--- src/rtl/hdmi_mode_sequencer.sv ---
// ---------------------------------------------------------------------------
// hdmi_mode_sequencer
//
// Selects one of NUM_MODES parallel HDMI timing/symbol streams and forwards it
// to the TMDS serializer. A mode change is applied only at a frame boundary
// (cx==0 && cy==0) of the requested mode, so the sink never sees a torn frame.
// The link can optionally be muted for a few frames after a switch so the
// sink can relock cleanly.
//
// Optional feature macro: HDMI_MODE_SWITCH_MUTE_EN
//   defined     : MUTE state present; MUTE_FRAMES frames of BLANK symbols of
//                 the new mode follow every real mode change.
//   not defined : MUTE state absent and MUTE_FRAMES ignored; the switch goes
//                 live immediately at the target frame start.
//
// Parameters
//   NUM_MODES     number of parallel timing generators (>= 2)
//   NUM_CHANNELS  TMDS data channels per stream
//   MUTE_FRAMES   blank frames after a switch (0 = none)
//   MODE_BITS     width of mode_req / mode_active
//
// Ports (all on rising edge of clk_pixel, reset synchronous active-high)
//   clk_pixel    in   pixel clock
//   reset        in   synchronous reset
//   mode_req     in   requested mode index (>= NUM_MODES is ignored)
//   tmds_in      in   mode m, channel c at [(m*NUM_CHANNELS+c)*10 +: 10]
//   cx_in        in   mode m x position at [m*11 +: 11]
//   cy_in        in   mode m y position at [m*10 +: 10]
//   tmds_out     out  selected or blanked symbols (registered)
//   cx, cy       out  selected mode position (registered)
//   mode_active  out  mode currently driving tmds_out
//   switching    out  high while waiting for a frame start or muting
// ---------------------------------------------------------------------------
module hdmi_mode_sequencer #(
  parameter int NUM_MODES    = 2,
  parameter int NUM_CHANNELS = 3,
  parameter int MUTE_FRAMES  = 2,
  parameter int MODE_BITS    = $clog2(NUM_MODES)
) (
  input  logic                                clk_pixel,
  input  logic                                reset,
  input  logic [MODE_BITS-1:0]                mode_req,
  input  logic [NUM_MODES*NUM_CHANNELS*10-1:0] tmds_in,
  input  logic [NUM_MODES*11-1:0]             cx_in,
  input  logic [NUM_MODES*10-1:0]             cy_in,
  output logic [NUM_CHANNELS*10-1:0]          tmds_out,
  output logic [10:0]                         cx,
  output logic [9:0]                          cy,
  output logic [MODE_BITS-1:0]                mode_active,
  output logic                                switching
);

  localparam int SYM_W = NUM_CHANNELS * 10;

  // Control-period symbol with C0=C1=0, sent on every channel while blanked.
  localparam logic [9:0]       BLANK_SYM = 10'b1101010100;
  localparam logic [SYM_W-1:0] BLANK_BUS = {NUM_CHANNELS{BLANK_SYM}};

  // One extra bit so that the comparison also works when NUM_MODES is a power of two.
  localparam logic [MODE_BITS:0] MODE_LIMIT = (MODE_BITS + 1)'(NUM_MODES);

`ifdef HDMI_MODE_SWITCH_MUTE_EN
  localparam int              MC_W      = (MUTE_FRAMES > 0) ? $clog2(MUTE_FRAMES + 1) : 1;
  localparam logic [MC_W-1:0] MUTE_LAST = MC_W'((MUTE_FRAMES > 0) ? (MUTE_FRAMES - 1) : 0);
  localparam logic [MC_W-1:0] MUTE_FULL = MC_W'(MUTE_FRAMES);
  localparam bit              MUTE_ON   = (MUTE_FRAMES > 0);
`endif

  typedef enum logic [1:0] {
    ACTIVE   = 2'd0,
`ifdef HDMI_MODE_SWITCH_MUTE_EN
    MUTE     = 2'd2,
`endif
    WAIT_SOF = 2'd1
  } state_t;

  state_t               state_r;
  logic [MODE_BITS-1:0] target_r;
  // Set when the link is showing BLANK instead of mode_active's live symbols
  // (after reset, or after a mute was abandoned for a new target).
  logic                 blank_hold_r;
`ifdef HDMI_MODE_SWITCH_MUTE_EN
  logic [MC_W-1:0]      mute_cnt_r;
`endif

  logic [SYM_W-1:0]     active_tmds_s;
  logic [10:0]          active_cx_s;
  logic [9:0]           active_cy_s;
  logic [SYM_W-1:0]     target_tmds_s;
  logic [10:0]          target_cx_s;
  logic [9:0]           target_cy_s;
  logic                 sof_target_s;
  logic                 sof_active_s;
  logic                 req_valid_s;

  // Stream selection and frame-start detection for the active and target modes.
  always_comb begin
    active_tmds_s = '0;
    active_cx_s   = 11'd0;
    active_cy_s   = 10'd0;
    target_tmds_s = '0;
    target_cx_s   = 11'd0;
    target_cy_s   = 10'd0;
    sof_target_s  = 1'b0;
    sof_active_s  = 1'b0;
    for (int m = 0; m < NUM_MODES; m++) begin
      active_tmds_s = (mode_active == MODE_BITS'(m)) ? tmds_in[m*SYM_W +: SYM_W] : active_tmds_s;
      active_cx_s   = (mode_active == MODE_BITS'(m)) ? cx_in[m*11 +: 11]        : active_cx_s;
      active_cy_s   = (mode_active == MODE_BITS'(m)) ? cy_in[m*10 +: 10]        : active_cy_s;
      target_tmds_s = (target_r == MODE_BITS'(m))    ? tmds_in[m*SYM_W +: SYM_W] : target_tmds_s;
      target_cx_s   = (target_r == MODE_BITS'(m))    ? cx_in[m*11 +: 11]        : target_cx_s;
      target_cy_s   = (target_r == MODE_BITS'(m))    ? cy_in[m*10 +: 10]        : target_cy_s;
      sof_active_s  = (mode_active == MODE_BITS'(m)) ?
                      ((cx_in[m*11 +: 11] == 11'd0) && (cy_in[m*10 +: 10] == 10'd0)) : sof_active_s;
      sof_target_s  = (target_r == MODE_BITS'(m)) ?
                      ((cx_in[m*11 +: 11] == 11'd0) && (cy_in[m*10 +: 10] == 10'd0)) : sof_target_s;
    end
    req_valid_s = ({1'b0, mode_req} < MODE_LIMIT);
  end

  // Mode-switch FSM with registered stream outputs.
  always_ff @(posedge clk_pixel) begin
    if (reset) begin
      state_r      <= WAIT_SOF;
      target_r     <= '0;
      mode_active  <= '0;
      blank_hold_r <= 1'b1;
`ifdef HDMI_MODE_SWITCH_MUTE_EN
      mute_cnt_r   <= '0;
`endif
      tmds_out     <= BLANK_BUS;
      cx           <= 11'd0;
      cy           <= 10'd0;
      switching    <= 1'b1;
    end else begin
      case (state_r)
        ACTIVE: begin
          tmds_out  <= active_tmds_s;
          cx        <= active_cx_s;
          cy        <= active_cy_s;
          switching <= 1'b0;
          if (req_valid_s && (mode_req != mode_active)) begin
            target_r     <= mode_req;
            blank_hold_r <= 1'b0;
            state_r      <= WAIT_SOF;
            switching    <= 1'b1;
          end else begin
            state_r <= ACTIVE;
          end
        end

        WAIT_SOF: begin
          // Old mode keeps running until the target reaches its frame start.
          tmds_out  <= blank_hold_r ? BLANK_BUS : active_tmds_s;
          cx        <= active_cx_s;
          cy        <= active_cy_s;
          switching <= 1'b1;
          if (req_valid_s && (mode_req != target_r)) begin
            // A request change beats a coincident target SOF.
            target_r <= mode_req;
            if ((mode_req == mode_active) && !blank_hold_r) begin
              // Old mode is still live on the link: just cancel the switch.
              state_r   <= ACTIVE;
              switching <= 1'b0;
            end else begin
              state_r <= WAIT_SOF;
            end
          end else if (sof_target_s) begin
            // The SOF cycle itself already shows the target mode.
            mode_active  <= target_r;
            blank_hold_r <= 1'b0;
            cx           <= target_cx_s;
            cy           <= target_cy_s;
`ifdef HDMI_MODE_SWITCH_MUTE_EN
            // Re-entering the same timing after reset needs no relock time.
            if (MUTE_ON && (target_r != mode_active)) begin
              state_r    <= MUTE;
              mute_cnt_r <= '0;
              tmds_out   <= BLANK_BUS;
              switching  <= 1'b1;
            end else begin
              state_r   <= ACTIVE;
              tmds_out  <= target_tmds_s;
              switching <= 1'b0;
            end
`else
            state_r   <= ACTIVE;
            tmds_out  <= target_tmds_s;
            switching <= 1'b0;
`endif
          end else begin
            state_r <= WAIT_SOF;
          end
        end

`ifdef HDMI_MODE_SWITCH_MUTE_EN
        MUTE: begin
          tmds_out  <= BLANK_BUS;
          cx        <= active_cx_s;
          cy        <= active_cy_s;
          switching <= 1'b1;
          if (req_valid_s && (mode_req != mode_active)) begin
            // Link is already blank, so keep it blank while waiting again.
            target_r     <= mode_req;
            blank_hold_r <= 1'b1;
            mute_cnt_r   <= '0;
            state_r      <= WAIT_SOF;
          end else if (sof_active_s) begin
            if (mute_cnt_r >= MUTE_LAST) begin
              // Last muted frame is over: this SOF cycle goes live.
              mute_cnt_r <= MUTE_FULL;
              state_r    <= ACTIVE;
              tmds_out   <= active_tmds_s;
              switching  <= 1'b0;
            end else begin
              mute_cnt_r <= mute_cnt_r + MC_W'(1);
              state_r    <= MUTE;
            end
          end else begin
            state_r <= MUTE;
          end
        end
`endif

        default: begin
          // Unreachable encoding: recover to the reset behaviour.
          state_r      <= WAIT_SOF;
          target_r     <= '0;
          mode_active  <= '0;
          blank_hold_r <= 1'b1;
`ifdef HDMI_MODE_SWITCH_MUTE_EN
          mute_cnt_r   <= '0;
`endif
          tmds_out     <= BLANK_BUS;
          cx           <= 11'd0;
          cy           <= 10'd0;
          switching    <= 1'b1;
        end
      endcase
    end
  end

endmodule
--- config.mk ---
export PLATFORM = ihp-sg13g2
export DESIGN_NAME = hdmi_mode_sequencer
export DESIGN_NICKNAME = d
export VERILOG_FILES = /design/src/rtl/hdmi_mode_sequencer.sv
export SDC_FILE = /design/constraint.sdc
export NUM_CORES = 1
export LEC_CHECK = 0
export BUFFER_PORTS_ARGS = -buffer_cell sg13g2_buf_4
export CORE_MARGIN = 30
export CORE_UTILIZATION = 51
export CTS_CLUSTER_DIAMETER = 100
export DETAILED_ROUTE_END_ITERATION = 8
export PLACE_DENSITY = 0.92
export SYNTH_ARGS = -nofsm -noshare
export SYNTH_HDL_FRONTEND = slang
export SYNTH_SLANG_ARGS = --single-unit
--- constraint.sdc ---
create_clock -name clk_pixel -period 3.7 [get_ports clk_pixel]
set_input_delay 0.555 -clock clk_pixel [delete_from_list [all_inputs] [get_ports clk_pixel]]
set_output_delay 0.555 -clock clk_pixel [all_outputs]
set_load 0.02 [all_outputs]
[Word-level counts from Yosys, hierarchy flattened]
Cells that the tools add are included.
W data, S select, Z words.
Cells by class
  equal/unequal tests: 8
  multiplexer cells: 37
  bitwise logic cells: 1
  reduce and logical (&&, ||, !) cells: 12
Operators by type and width (count)
  $mux W30: 5
  $pmux W30 S2: 1
  $mux W11: 4
  $mux W10: 4
  $logic_not A11 Y1: 2
  $pmux W11 S2: 1
  $logic_not A10 Y1: 2
  $pmux W10 S2: 1
  $mux W1: 15
  $ne A2 B2 Y1 const B: 4
  $pmux W1 S2: 4
  $reduce_and A3 Y1: 2
  $pmux W2 S2: 1
  $logic_and A1 B1 Y1: 3
  $eq A2 B1 Y1 const B: 1
  $logic_not A2 Y1: 1
  $mux W2: 1
  $ne A1 B1 Y1: 2
  $reduce_and A2 Y1: 1
  $eq A1 B1 Y1: 1
  $logic_not A1 Y1: 1
  $not A1 Y1: 1
Storage, ports and cells
  bits in registers: 57
  bits of input ports: 105
  output and inout port bits: 53
  word-level logic and storage cells: 66

[Depth between registers and ports, before layout]
Gate-level depths: netlist of run 1.
  depth after elaboration: 6
  depth in mapped cells: 9
  mapped depth without buffers: 6

[Worst setup path before layout of run 1]
No wires, ideal clock.
  path kind: input to register
  start point: input port cx_in[3]
  end point: register tmds_out[13]
  setup time: 0.124 ns
  data arrival time: 1.415 ns
  required time: 3.576 ns
  path slack: 2.161 ns
  stages on the path: 8
  buffers on the path: 2
  cells stage by stage: nor4_2 nand4_1 or3_1 nand3_1 buf_8 buf_16 nand4_1 a21oi_1
On the way
  word-level cells in the longest chain between the ends: 6
RTL lines
  start: declaration: RTL line 44  | input logic [NUM_MODES*11-1:0] cx_in,
  $logic_not A11 Y1: RTL line 116  | ((cx_in[m*11 +: 11] == 11'd0) && (cy_in[m*10 +: 10] == 10'd0)) : sof_target_s;
  $logic_and A1 B1 Y1: RTL line 116
  $mux W1: RTL line 115  | sof_target_s = (target_r == MODE_BITS'(m)) ?
  $mux W30: RTL line 168  | end else if (sof_target_s) begin
  $mux W30: RTL line 158  | if (req_valid_s && (mode_req != target_r)) begin
  $pmux W30 S2: RTL line 136  | case (state_r)
  end signal: assignment: RTL line 138  | tmds_out <= active_tmds_s;
  end signal: assignment: RTL line 154  | tmds_out <= blank_hold_r ? BLANK_BUS : active_tmds_s;
  end signal: assignment: RTL line 188  | tmds_out <= target_tmds_s;
  end: declaration: RTL line 46  | output logic [NUM_CHANNELS*10-1:0] tmds_out,
No other way between the ends.
A chain may end at the register's enable or synchronous reset.

[Worst setup path after layout of run 1]
  start point: input port cx_in[3]
  end point: register tmds_out[17]
Same word-level chain as after synthesis.

==> results of run 1 <==
[per-stage QoR]
step / setup WS (ps) / power (W) / area, um2 / cells / hold WS (ps)
floorplan: 2160 / 0.000837 / 5600 / 355 / 314
global placement: 1730 / 0.000918 / 7740 / 520 / 352
detailed placement: 1660 / 0.000922 / 7740 / 520 / 360
CTS: 1870 / 0.00113 / 7870 / 530 / 395
global route: 1740 / 0.00116 / 7870 / 530 / 427
finish: 1850 / 0.00113 / 7870 / 530 / 393
[worst register-to-register path, stage delays in order (launching register included)]
cell and delay (ps):
sg13g2_dfrbpq_1 230, sg13g2_nor4_2 170, sg13g2_nand4_1 200, sg13g2_or3_1 200, sg13g2_nand3_1 100, sg13g2_buf_1 170
sg13g2_buf_1 200, sg13g2_nand4_1 170, sg13g2_a21oi_1 140
[final timing paths]
check / depth (start not counted) / to / startpoint / slack, ps
worst max-delay path: 9 / tmds_out[17] / cx_in[3] / 1850
worst min-delay path: 2 / blank_hold_r / blank_hold_r / 390
worst max register to register: 8 / tmds_out[17] / target_r / 1980
worst min register to register: 2 / blank_hold_r / blank_hold_r / 390
[cells by family after synthesis]
| family | synth area share |
|---|---|
| DFF | 0.517 |
| xor gates and xnor gates | 0.00557 |
| and+or+nand+nor | 0.288 |
| AOI/OAI and AO/OA | 0.0995 |
| other | 0.00139 |
| muxes | 0.0104 |
| buffers and inverters | 0.0787 |
[flip-flops by register name, indices dropped and copies added (netlist names)]
register / cells
cx: 11
switching: 1
blank_hold_r: 1
mode_active: 1
cy: 10
tmds_out: 30
target_r: 1
[layer usage]
metal,part of all wire,vias to the layer above
Metal4,0.060,2
Metal3,0.35,181
Metal2,0.59,1445
Metal1,-,1535
Metal5,0.00064,-
[power by group]
group	switching [W]	internal, W
registers	0.00000301	0.000786
clock network	0.000121	0.0000906
logic	0.0000510	0.0000736
total	0.000175	0.000950
[cells in the final DEF (no fill, tap or decap), types with 2 or more instances in the layout]
master,count
sg13g2_nor4_1,6
sg13g2_a21oi_1,39
sg13g2_nand4_1,29
sg13g2_tiehi,55
sg13g2_o21ai_1,10
sg13g2_or3_1,2
sg13g2_a22oi_1,2
sg13g2_nand2_1,10
sg13g2_buf_4,166
sg13g2_buf_1,34
sg13g2_a21o_1,3
sg13g2_nor4_2,6
sg13g2_nor2_1,30
sg13g2_inv_1,4
sg13g2_dfrbpq_1,55
sg13g2_mux2_1,3
sg13g2_nor2b_1,2
sg13g2_nand3_1,45
sg13g2_and2_1,22
[final cells by class]
type                            instances  area (um2)
Clock inverter                          1        5.44
Clock buffer                            9         131
Tie cell                               55         399
Fill cell                             416        2030
Timing Repair Buffer                  191        2530
Inverter                                3        16.3
Sequential cell                        55        2690
Multi-Input combinational cell        216        2100
==> results.txt, run 1 <==
----------------------------------------------------
[STA]
  Portion of the clock cycle consumed by the worst path in the final layout ... 0.500
  Final total negative setup slack ... 0 ps
  Worst max-slew margin expressed relative to the limit ... 0.848
  Setup violation total in the final timing report ... 0
  Post-layout minimum cycle time ... 1850 ps
  Unrepaired setup endpoints after global routing ... no
  Number of max-fanout violations in the final report ... 0
  Final count of pins violating max slew ... 0
  Hold Vio Cnt, Final ... 0
  Max Clk Rate ... 541 MHz
  Final setup skew ... between 4 and 5 ps
  Worst-margin pin slew ... 381 ps

[Floorplan]
  Vertical extent of the die ... 161 um
  Count of boundary I/O pins ... 158
  Overall die width ... 161 um
  Site Rows ... 26
  Number of well taps ... 0
  Effective utilization at floorplan ... 0.526
  Die Footprint ... 26000 um2
  Core Area ... 9910 um2

[Final layout]
  Fraction of the core area covered by cells at the end of the flow ... 0.795
  # nets final ... 636
  Area grow syn2layout ... 51.0%
  Proportion of layout cells with a drive suffix above 1 ... 0.326
  Antenna cell count ... 0

[Clock tree]
  Resize count post-CTS ... 0
  Number of buffers inserted by post-CTS setup repair ... 0
  Clock network latency to the later pin of the worst-skew pair ... ~230 ps
  Number of buffers created by CTS ... 9
  Clock sink count ... 55
  CTS tree ... done
  Maximum clock path buffer count ... 2
  # hold bufs at CTS ... 0
  Root buffer selected by CTS ... sg13g2_buf_4
  Clock-pin slew on the worst setup and hold paths ... 50 ps
  CTS H-tree lvls ... 3

[Routing]
  Length of routed wiring on Metal2 ... 10.1 mm
  Total detailed-routing wirelength ... 17.1 mm
  Number of iterations in the first detailed-routing pass ... 4
  Via count ... about 3200
  Routed wire length per instance ... about 32 um
  Metal3 routed WL ... between 5 and 6 mm
  Total Metal4 wirelength after detailed routing ... 1.02 mm
  DR vias/cell ... 5.97
  Routed Antenna Nets ... 0
  Remaining DRCs ... 0
  Violation count after the first detailed-route iteration ... 263

[Yosys]
  Synthesized area divided by synthesized cell count ... 17.3 um2
  Synthesized cell area ... between 5000 and 6000 um2
  Cell count after synthesis ... 301
  Cell variety after synth ... 29
  Most repeated cell in the gate-level netlist after synthesis ... sg13g2_dfrbpq_1
  YS warnings ... 1
  Yosys top cell area share ... 0.517
  Largest cells by area after synthesis ... sg13g2_dfrbpq_1 (52%), sg13g2_nand3_1 (7.8%), sg13g2_a21oi_1 (6.8%), sg13g2_nand4_1 (6.1%), sg13g2_nor2_1 (4.2%)
  Primary flip-flop cell chosen by synthesis mapping ... sg13g2_dfrbpq_1
  Biggest area consumer among synthesized cells ... sg13g2_dfrbpq_1
  Sequential share of the synthesized area ... 0.517
  Most used standard cells in the synthesized netlist ... sg13g2_dfrbpq_1 (55), sg13g2_nand3_1 (45), sg13g2_a21oi_1 (39)
  Register bit total from synthesis ... 55

[Power and ir drop]
  Total power divided by cell area ... ~140 nW/um2
  Static power due to leakage ... 192 nW
  Worst IR drop on VDD ... 0.00160 V

[Global routing]
  Metal2 GRT Util ... 0.257
  Via count of the first global-routing pass ... 3013
  Metal4 Resource Use GR ... 0.00277
  Layer with the highest usage after global routing ... Metal2
  Wire length of the first global-routing pass ... roughly 24 mm
  Global-route usage over all layers ... 0.0869
  GR Util Metal3 ... 0.106
  Initial antenna violation count ... 0
  Largest net degree at the start of global routing ... 9
  Residual overflow from global routing ... 0

[Run]
  Max_cap viols ... 0

[Critical path]
  Top delay family on crit path ... simple AND/OR/NAND/NOR gates
  Worst-path cell with the longest stage delay ... sg13g2_nand4_1
  CP max FO ... 8
  Required time at the worst-slack endpoint ... between 3000 and 4000 ps
  Startpoint class of the critical path ... primary input
  Crit path cell chain ... buf_4 -> nor4_2 -> nand4_1 -> or3_1 -> nand3_1 -> buf_1 -> buf_1 -> nand4_1 -> a21oi_1
  WP data arrival ... 1940 ps
  CP Capture Type ... flip-flop
  Critical path buffer and inverter count ... 3
  Path type of the worst setup path ... primary input to flip-flop
  Slowest stage delay, CP ... 200 ps

[Place]
  Detailed placement HPWL ... roughly 15 mm
  Gpl congestion ... 0.583
  Port Buffers ... between 150 and 200

[Run status]
  Result of the run ... completed

[Min path]
  Class of the most critical hold timing path ... flip-flop to flip-flop

----------------------------------------------------
Power figures use the tool's default switching activity.
==> inputs of run 2 (changes only) <==
Settings changed: CORE_UTILIZATION 51 to 43, PLACE_DENSITY 0.92 to 0.83.
Clock period 3.7 ns to 1.7 ns, I/O delays scaled along.
==> run 2 against run 1 <==
  * Global-route usage shrank 1.1 points
  * Hold slack lost 240 ps
  * Largest power group unchanged
  * Cell count grew 0.38%
  * Via count shrank 5.2%
  * Setup slack lost 1700 ps
  * Critical endpoint is now tmds_out[11]
  * Highest routed layer is now Metal4
  * Design area grew 0.62%
  * Clock skew shrank 1.4 ps
  * Sequential share of layout area shrank 0.21 points
==> results.txt, run 2 (same netlist as run 1, synthesis figures left out) <==
----------------------------------------------------
[Final layout]
  Area grow syn2layout ... 52.0%
  Commonest cells after routing, fill and taps aside ... sg13g2_buf_4 (167), sg13g2_dfrbpq_1 (55), sg13g2_tiehi (55)
  Design Area, Final ... 7920 um2 (+0.62%)
  Cell Count, Final, Fillers Out ... 532 (+0.38%)
  Largest Register ... tmds_out
  Storage element area ... 2690 um2 (unchanged)
  Fraction of the core area covered by cells at the end of the flow ... 0.660 (-0.134)
  Antenna cell count ... 0 (unchanged)
  Multi-input gate area in the final layout ... 2100 um2 (unchanged)
  # nets final ... 638 (+0.31%)
  Number of inserted filler cells in the final layout ... 595 (+43%)
  Registers with the most flip-flops ... tmds_out (30), cx (11), cy (10)
  Proportion of layout cells with a drive suffix above 1 ... 0.340 (+0.0138)
  Max reg flops ... 30 (unchanged)
  Commonest non-fill, non-tap cell in the layout ... sg13g2_buf_4

[Critical path]
  Cell count of the worst reg-to-reg path ... 8 (unchanged)
  Slowest stage delay, CP ... 230 ps (+30 ps)
  Required time at the worst-slack endpoint ... 1800 ps (-1990 ps)
  Top delay family on crit path ... simple AND/OR/NAND/NOR gates
  Startpoint class of the critical path ... flip-flop
  Cell mode on critical path ... sg13g2_nand4_1
  Path type of the worst setup path ... flip-flop to flip-flop
  CP max FO ... 8 (unchanged)
  Cell count along the critical path ... 8 (-1)
  Critical path buffer and inverter count ... 2 (-1)
  WP data arrival ... 1630 ps (-310 ps)
  Crit path cell chain ... nor4_2 -> nand4_1 -> buf_2 -> or3_1 -> nand3_1 -> buf_1 -> nand4_1 -> a21oi_1
  CP Capture Type ... flip-flop
  Worst-path cell with the longest stage delay ... sg13g2_dfrbpq_1

[Routing]
  Number of iterations in the first detailed-routing pass ... 4 (unchanged)
  Via count ... 2999 (-5.2%)
  Routed wire length per instance ... 30.7 um (-4.5%)
  Routed Antenna Nets ... 0 (unchanged)
  DR vias/cell ... 5.64 (-5.5%)
  Total detailed-routing wirelength ... 16.4 mm (-4.1%)
  Violation count after the first detailed-route iteration ... 155 (-41%)
  Remaining DRCs ... 0 (unchanged)

[Floorplan]
  Effective utilization at floorplan ... 0.435 (-0.0917)
  Number of well taps ... 0 (unchanged)
  Site Rows ... 29 (+12%)
  Overall die width ... 170 um (+5.6%)
  Core Area ... 12000 um2 (+21%)
  Vertical extent of the die ... 170 um (+5.6%)
  Count of boundary I/O pins ... 158 (unchanged)
  Die Footprint ... 28900 um2 (+11%)

[Power and ir drop]
  Worst IR drop on VDD ... 0.00402 V (+150%)
  Static power due to leakage ... 315 nW (+64%)
  Total power divided by cell area ... 309 nW/um2 (+120%)

[Place]
  Cell total after placement ... 521 (+0.19%)
  Gpl congestion ... 0.567 (-2.8%)
  Detailed placement HPWL ... 14.5 mm (-3.1%)
  DP Area ... 7780 um2 (+0.52%)
  Port Buffers ... 157 (unchanged)
  Worst slack after detailed placement ... 43.0 ps (-1620 ps)

[Clock tree]
  Clock-pin slew on the worst setup and hold paths ... 50 ps (about the same)
  CTS H-tree lvls ... 3 (unchanged)
  Root buffer selected by CTS ... sg13g2_buf_4
  CTS tree ... done
  Number of buffers created by CTS ... 9 (unchanged)
  Clock network latency to the later pin of the worst-skew pair ... 230 ps (about the same)
  # hold bufs at CTS ... 0 (unchanged)
  Maximum clock path buffer count ... 2 (unchanged)
  Clock sink count ... 55 (unchanged)

[Run]
  Max_cap viols ... 0 (unchanged)

[STA]
  Worst max-slew margin expressed relative to the limit ... 0.848 (about the same)
  Number of max-fanout violations in the final report ... 0 (unchanged)
  Portion of the clock cycle consumed by the worst path in the final layout ... 0.896
  Final total negative setup slack ... 0 ps (unchanged)
  Final setup skew ... 3.35 ps (-1.36 ps)
  Setup violation total in the final timing report ... 0 (unchanged)
  PnR worst setup slack ... 177 ps (-1670 ps)
  Max Clk Rate ... 657 MHz
  Worst-margin pin slew ... 382 ps (+0.823 ps)
  Unrepaired setup endpoints after global routing ... no
  Post-layout minimum cycle time ... approximately 1500 ps
  Final count of pins violating max slew ... 0 (unchanged)
  Hold Vio Cnt, Final ... 0 (unchanged)

[Global routing]
  Residual overflow from global routing ... 0 (unchanged)
  Wire length of the first global-routing pass ... 23.7 mm (-2.4%)
  Initial antenna violation count ... 0 (unchanged)
  Largest net degree at the start of global routing ... 9 (unchanged)
  Via count of the first global-routing pass ... 3054 (+1.4%)
  Global-route usage over all layers ... 0.0760 (-0.0109)

[Min path]
  Class of the most critical hold timing path ... primary input to flip-flop
  Number of cells on the worst hold path ... 2 (unchanged)

[Run status]
  Result of the run ... completed

----------------------------------------------------
[run 2: cell types whose count changed in the layout (fill, tap and decap cells not counted), sizes merged]
cell  delta
buf      +2
[run 2: worst paths after layout]
path	from	slack, ps	endpoint
worst max-delay path	target_r	180	tmds_out[11]
worst max register to register	target_r	180	tmds_out[11]
worst min-delay path	reset	160	mode_active
worst min register to register	blank_hold_r	380	blank_hold_r
[run 2: what timing repair did]
item                                    in CTS  in global routing
endpoints found under the setup margin       0                  6
setup buffers                                0                  1
gates resized for setup                      0                  0
[run 2: layer usage]
layer,up-vias,GRT usage,routed length [um]
Metal1,1533,-,-
Metal4,0,0.00591,780
Metal5,-,0,0
Metal3,107,0.0922,5740
Metal2,1359,0.221,9840
[run 2: layout make-up]
type / count / area share
Tie cell: 55 / 0.0504
Sequential cell: 55 / 0.340
Clock inverter: 1 / 0.000687
Clock buffer: 9 / 0.0165
Multi-Input combinational cell: 216 / 0.265
Timing Repair Buffer: 193 / 0.325
Inverter: 3 / 0.00206
[run 2: worst reg2reg max path: cells and delay by family, from the launching register on]
| kind | cells | stage delay (ps) |
|---|---|---|
| simple gates | 5 | 750 |
| buf+inv | 2 | 330 |
| flops | 1 | 230 |
| compound gates | 1 | 100 |
[run 2: metrics by stage]
stage,hold slack [ps],total power (W)
finish,158,0.00244
floorplan,308,0.00182
global placement,346,0.00200
detailed placement,356,0.00201
global route,138,0.00252
CTS,149,0.00246
[run 2: power breakdown]
part	switching, W	internal (W)
clock	0.000259	0.000197
sequential	0.00000674	0.00171
combinational	0.000108	0.000163
==> inputs of run 3 (changes only) <==
Settings changed: BUFFER_PORTS_ARGS -buffer_cell sg13g2_buf_4 to -buffer_cell sg13g2_buf_2.
==> run 3 against run 2 <==
  * Clock skew about the same
  * Largest power group unchanged
  * Setup slack worse by 32 ps
  * Sequential power about the same
  * Global-route usage down 0.32 points
  * Cell count down 0.38%
  * Design area down 11%
  * Highest routed layer unchanged
  * Clock power down 1%
  * Sequential share of layout area up 4.3 points
==> results.txt, run 3 (same netlist as run 1, synthesis figures left out) <==
----------------------------------------------------
[Power and ir drop]
  Net switching power ... 0.000367 W (-1.9%)
  Combinational cell fraction of total power ... 0.087 (-0.024)
  Total power divided by cell area ... 337 nW/um2 (+9.3%)
  Tot Pwr ... 0.00237 W (-2.9%)
  Static power due to leakage ... 345 nW (+9.6%)
  Share of total power in sequential cells ... 0.723 (+0.021)
  Share of total power consumed by net switching ... 0.155 (+0.00154)
  Cell internal power dissipation ... 0.00201 W (-3.1%)
  Clock network power share ... 0.190 (+0.003)
  Worst IR drop on VDD ... 0.00454 V (+13%)

[Final layout]
  # nets final ... 636 (-0.31%)
  Commonest non-fill, non-tap cell in the layout ... sg13g2_buf_2
  Fraction of the core area covered by cells at the end of the flow ... 0.587 (-0.0735)
  Cell Count, Final, Fillers Out ... 530 (-0.38%)
  Max reg flops ... 30 (unchanged)
  Proportion of layout cells with a drive suffix above 1 ... 0.338 (-0.00249)
  Commonest cells after routing, fill and taps aside ... sg13g2_buf_2 (161), sg13g2_dfrbpq_1 (55), sg13g2_tiehi (55)
  Area grow syn2layout ... 35.1%
  Largest Register ... tmds_out
  Antenna cell count ... 0 (unchanged)
  Registers with the most flip-flops ... tmds_out (30), cx (11), cy (10)
  Design Area, Final ... 7040 um2 (-11%)

[STA]
  Final total negative setup slack ... 0 ps (unchanged)
  Post-layout minimum cycle time ... 1550 ps (+32.0 ps)
  Portion of the clock cycle consumed by the worst path in the final layout ... 0.914 (+0.0188)
  Setup violation total in the final timing report ... 0 (unchanged)
  Unrepaired setup endpoints after global routing ... no
  Hold Vio Cnt, Final ... 0 (unchanged)
  Final setup skew ... 3.19 ps (-0.156 ps)
  Final count of pins violating max slew ... 0 (unchanged)
  Worst-margin pin slew ... 376 ps (-5.31 ps)
  Max Clk Rate ... 643 MHz (-2.1%)
  Worst max-slew margin expressed relative to the limit ... 0.850 (+0.00212)
  Number of max-fanout violations in the final report ... 0 (unchanged)

[Floorplan]
  Count of boundary I/O pins ... 158 (unchanged)
  Site Rows ... 29 (unchanged)
  Overall die width ... 170 um (unchanged)
  Core Area ... 12000 um2 (unchanged)
  Effective utilization at floorplan ... 0.435 (unchanged)
  Number of well taps ... 0 (unchanged)
  Vertical extent of the die ... 170 um (unchanged)
  Die Footprint ... 28900 um2 (unchanged)

[Critical path]
  Startpoint class of the critical path ... flip-flop
  WP data arrival ... 1660 ps (+30 ps)
  Path type of the worst setup path ... flip-flop to flip-flop
  CP max FO ... 8 (unchanged)
  Required time at the worst-slack endpoint ... 1800 ps (about the same)
  CP Capture Type ... flip-flop

[Global routing]
  Largest net degree at the start of global routing ... 9 (unchanged)
  Wire length of the first global-routing pass ... 22.5 mm (-5.2%)
  Residual overflow from global routing ... 0 (unchanged)
  Initial antenna violation count ... 0 (unchanged)
  Global-route usage over all layers ... 0.0728 (-0.00321)
  Via count of the first global-routing pass ... 2937 (-3.8%)

[Min path]
  Class of the most critical hold timing path ... primary input to flip-flop

[Routing]
  Total detailed-routing wirelength ... 15.8 mm (-3.2%)
  Metal3 routed WL ... 5.45 mm (-4.9%)
  Remaining DRCs ... 0 (unchanged)
  Number of iterations in the first detailed-routing pass ... 4 (unchanged)
  Routed wire length per instance ... 29.9 um (-2.8%)
  DR vias/cell ... 5.71 (+1.3%)
  Length of routed wiring on Metal2 ... 9.59 mm (-2.6%)
  Total Metal4 wirelength after detailed routing ... 800 um (+2.6%)
  Routed Antenna Nets ... 0 (unchanged)
  Violation count after the first detailed-route iteration ... 282 (+82%)
  Via count ... 3028 (+0.97%)

[Place]
  Port Buffers ... 157 (unchanged)
  DP Area ... 6900 um2 (-11%)
  Cell total after placement ... 520 (-0.19%)
  Gpl congestion ... 0.575 (+1.4%)
  Detailed placement HPWL ... 13.7 mm (-5.1%)

[Clock tree]
  Root buffer selected by CTS ... sg13g2_buf_4
  Clock-pin slew on the worst setup and hold paths ... 50 ps (about the same)
  Number of buffers inserted by post-CTS setup repair ... 0 (unchanged)
  # hold bufs at CTS ... 0 (unchanged)
  CTS H-tree lvls ... 3 (unchanged)
  Resize count post-CTS ... 0 (unchanged)
  CTS tree ... done
  Clock sink count ... 55 (unchanged)
  Maximum clock path buffer count ... 2 (unchanged)
  Clock network latency to the later pin of the worst-skew pair ... 230 ps (about the same)
  Number of buffers created by CTS ... 9 (unchanged)

[Run status]
  Result of the run ... completed

[Run]
  Max_cap viols ... 0 (unchanged)

----------------------------------------------------
-- run 3: cell count changes in the layout (fill, tap and decap cells not counted), sizes merged --
cell and delta:
buf -2
-- run 3: area by class of cell --
type / count / area [um2]
fillers: 672 / 4960
flip-flops and latches: 55 / 2690
multi-input cells: 216 / 2100
repair buffers: 191 / 1690
tie cells: 55 / 399
clock buffers: 9 / 131
inverters: 3 / 16.3
clock inverters: 1 / 5.44
-- run 3: final timing paths --
kind                            slack (ps)          from  cells past startpoint      endpoint
worst min-delay path                   160         reset                      2   mode_active
worst min register to register         370  blank_hold_r                      2  blank_hold_r
worst max-delay path                   150      target_r                      7  tmds_out[17]
worst max register to register         150      target_r                      7  tmds_out[17]
-- run 3: critical path, stage by stage (launching register included) --
cell	delay, ps
sg13g2_dfrbpq_1	230
sg13g2_nor4_2	160
sg13g2_nand4_1	210
sg13g2_or3_1	210
sg13g2_nand3_1	160
sg13g2_buf_1	190
sg13g2_nand4_1	160
sg13g2_a21oi_1	110
-- run 3: per-layer routing --
layer   up-vias  GRT usage  part of all wire
Metal5        -          0                 0
Metal4        0    0.00761             0.051
Metal3      109     0.0867              0.34
Metal2     1387      0.212              0.61
Metal1     1532          -                 -
-- run 3: metrics by stage --
step	setup WS [ps]	hold slack [ps]
2_1_floorplan	461	308
3_3_place_gp	123	349
3_5_place_dp	67.9	355
4_1_cts	162	158
5_1_grt	14.9	147
6_report	145	164
-- run 3: power by group through the flow --
stage / registers, W / clock network, W / logic (W)
after floorplan: 0.00175 / 0 / 0.0000693
after CTS: 0.00172 / 0.000470 / 0.000204
after detailed placement: 0.00174 / 0 / 0.000204
final: 0.00172 / 0.000452 / 0.000206
after global routing: 0.00171 / 0.000515 / 0.000228
after global placement: 0.00174 / 0 / 0.000198
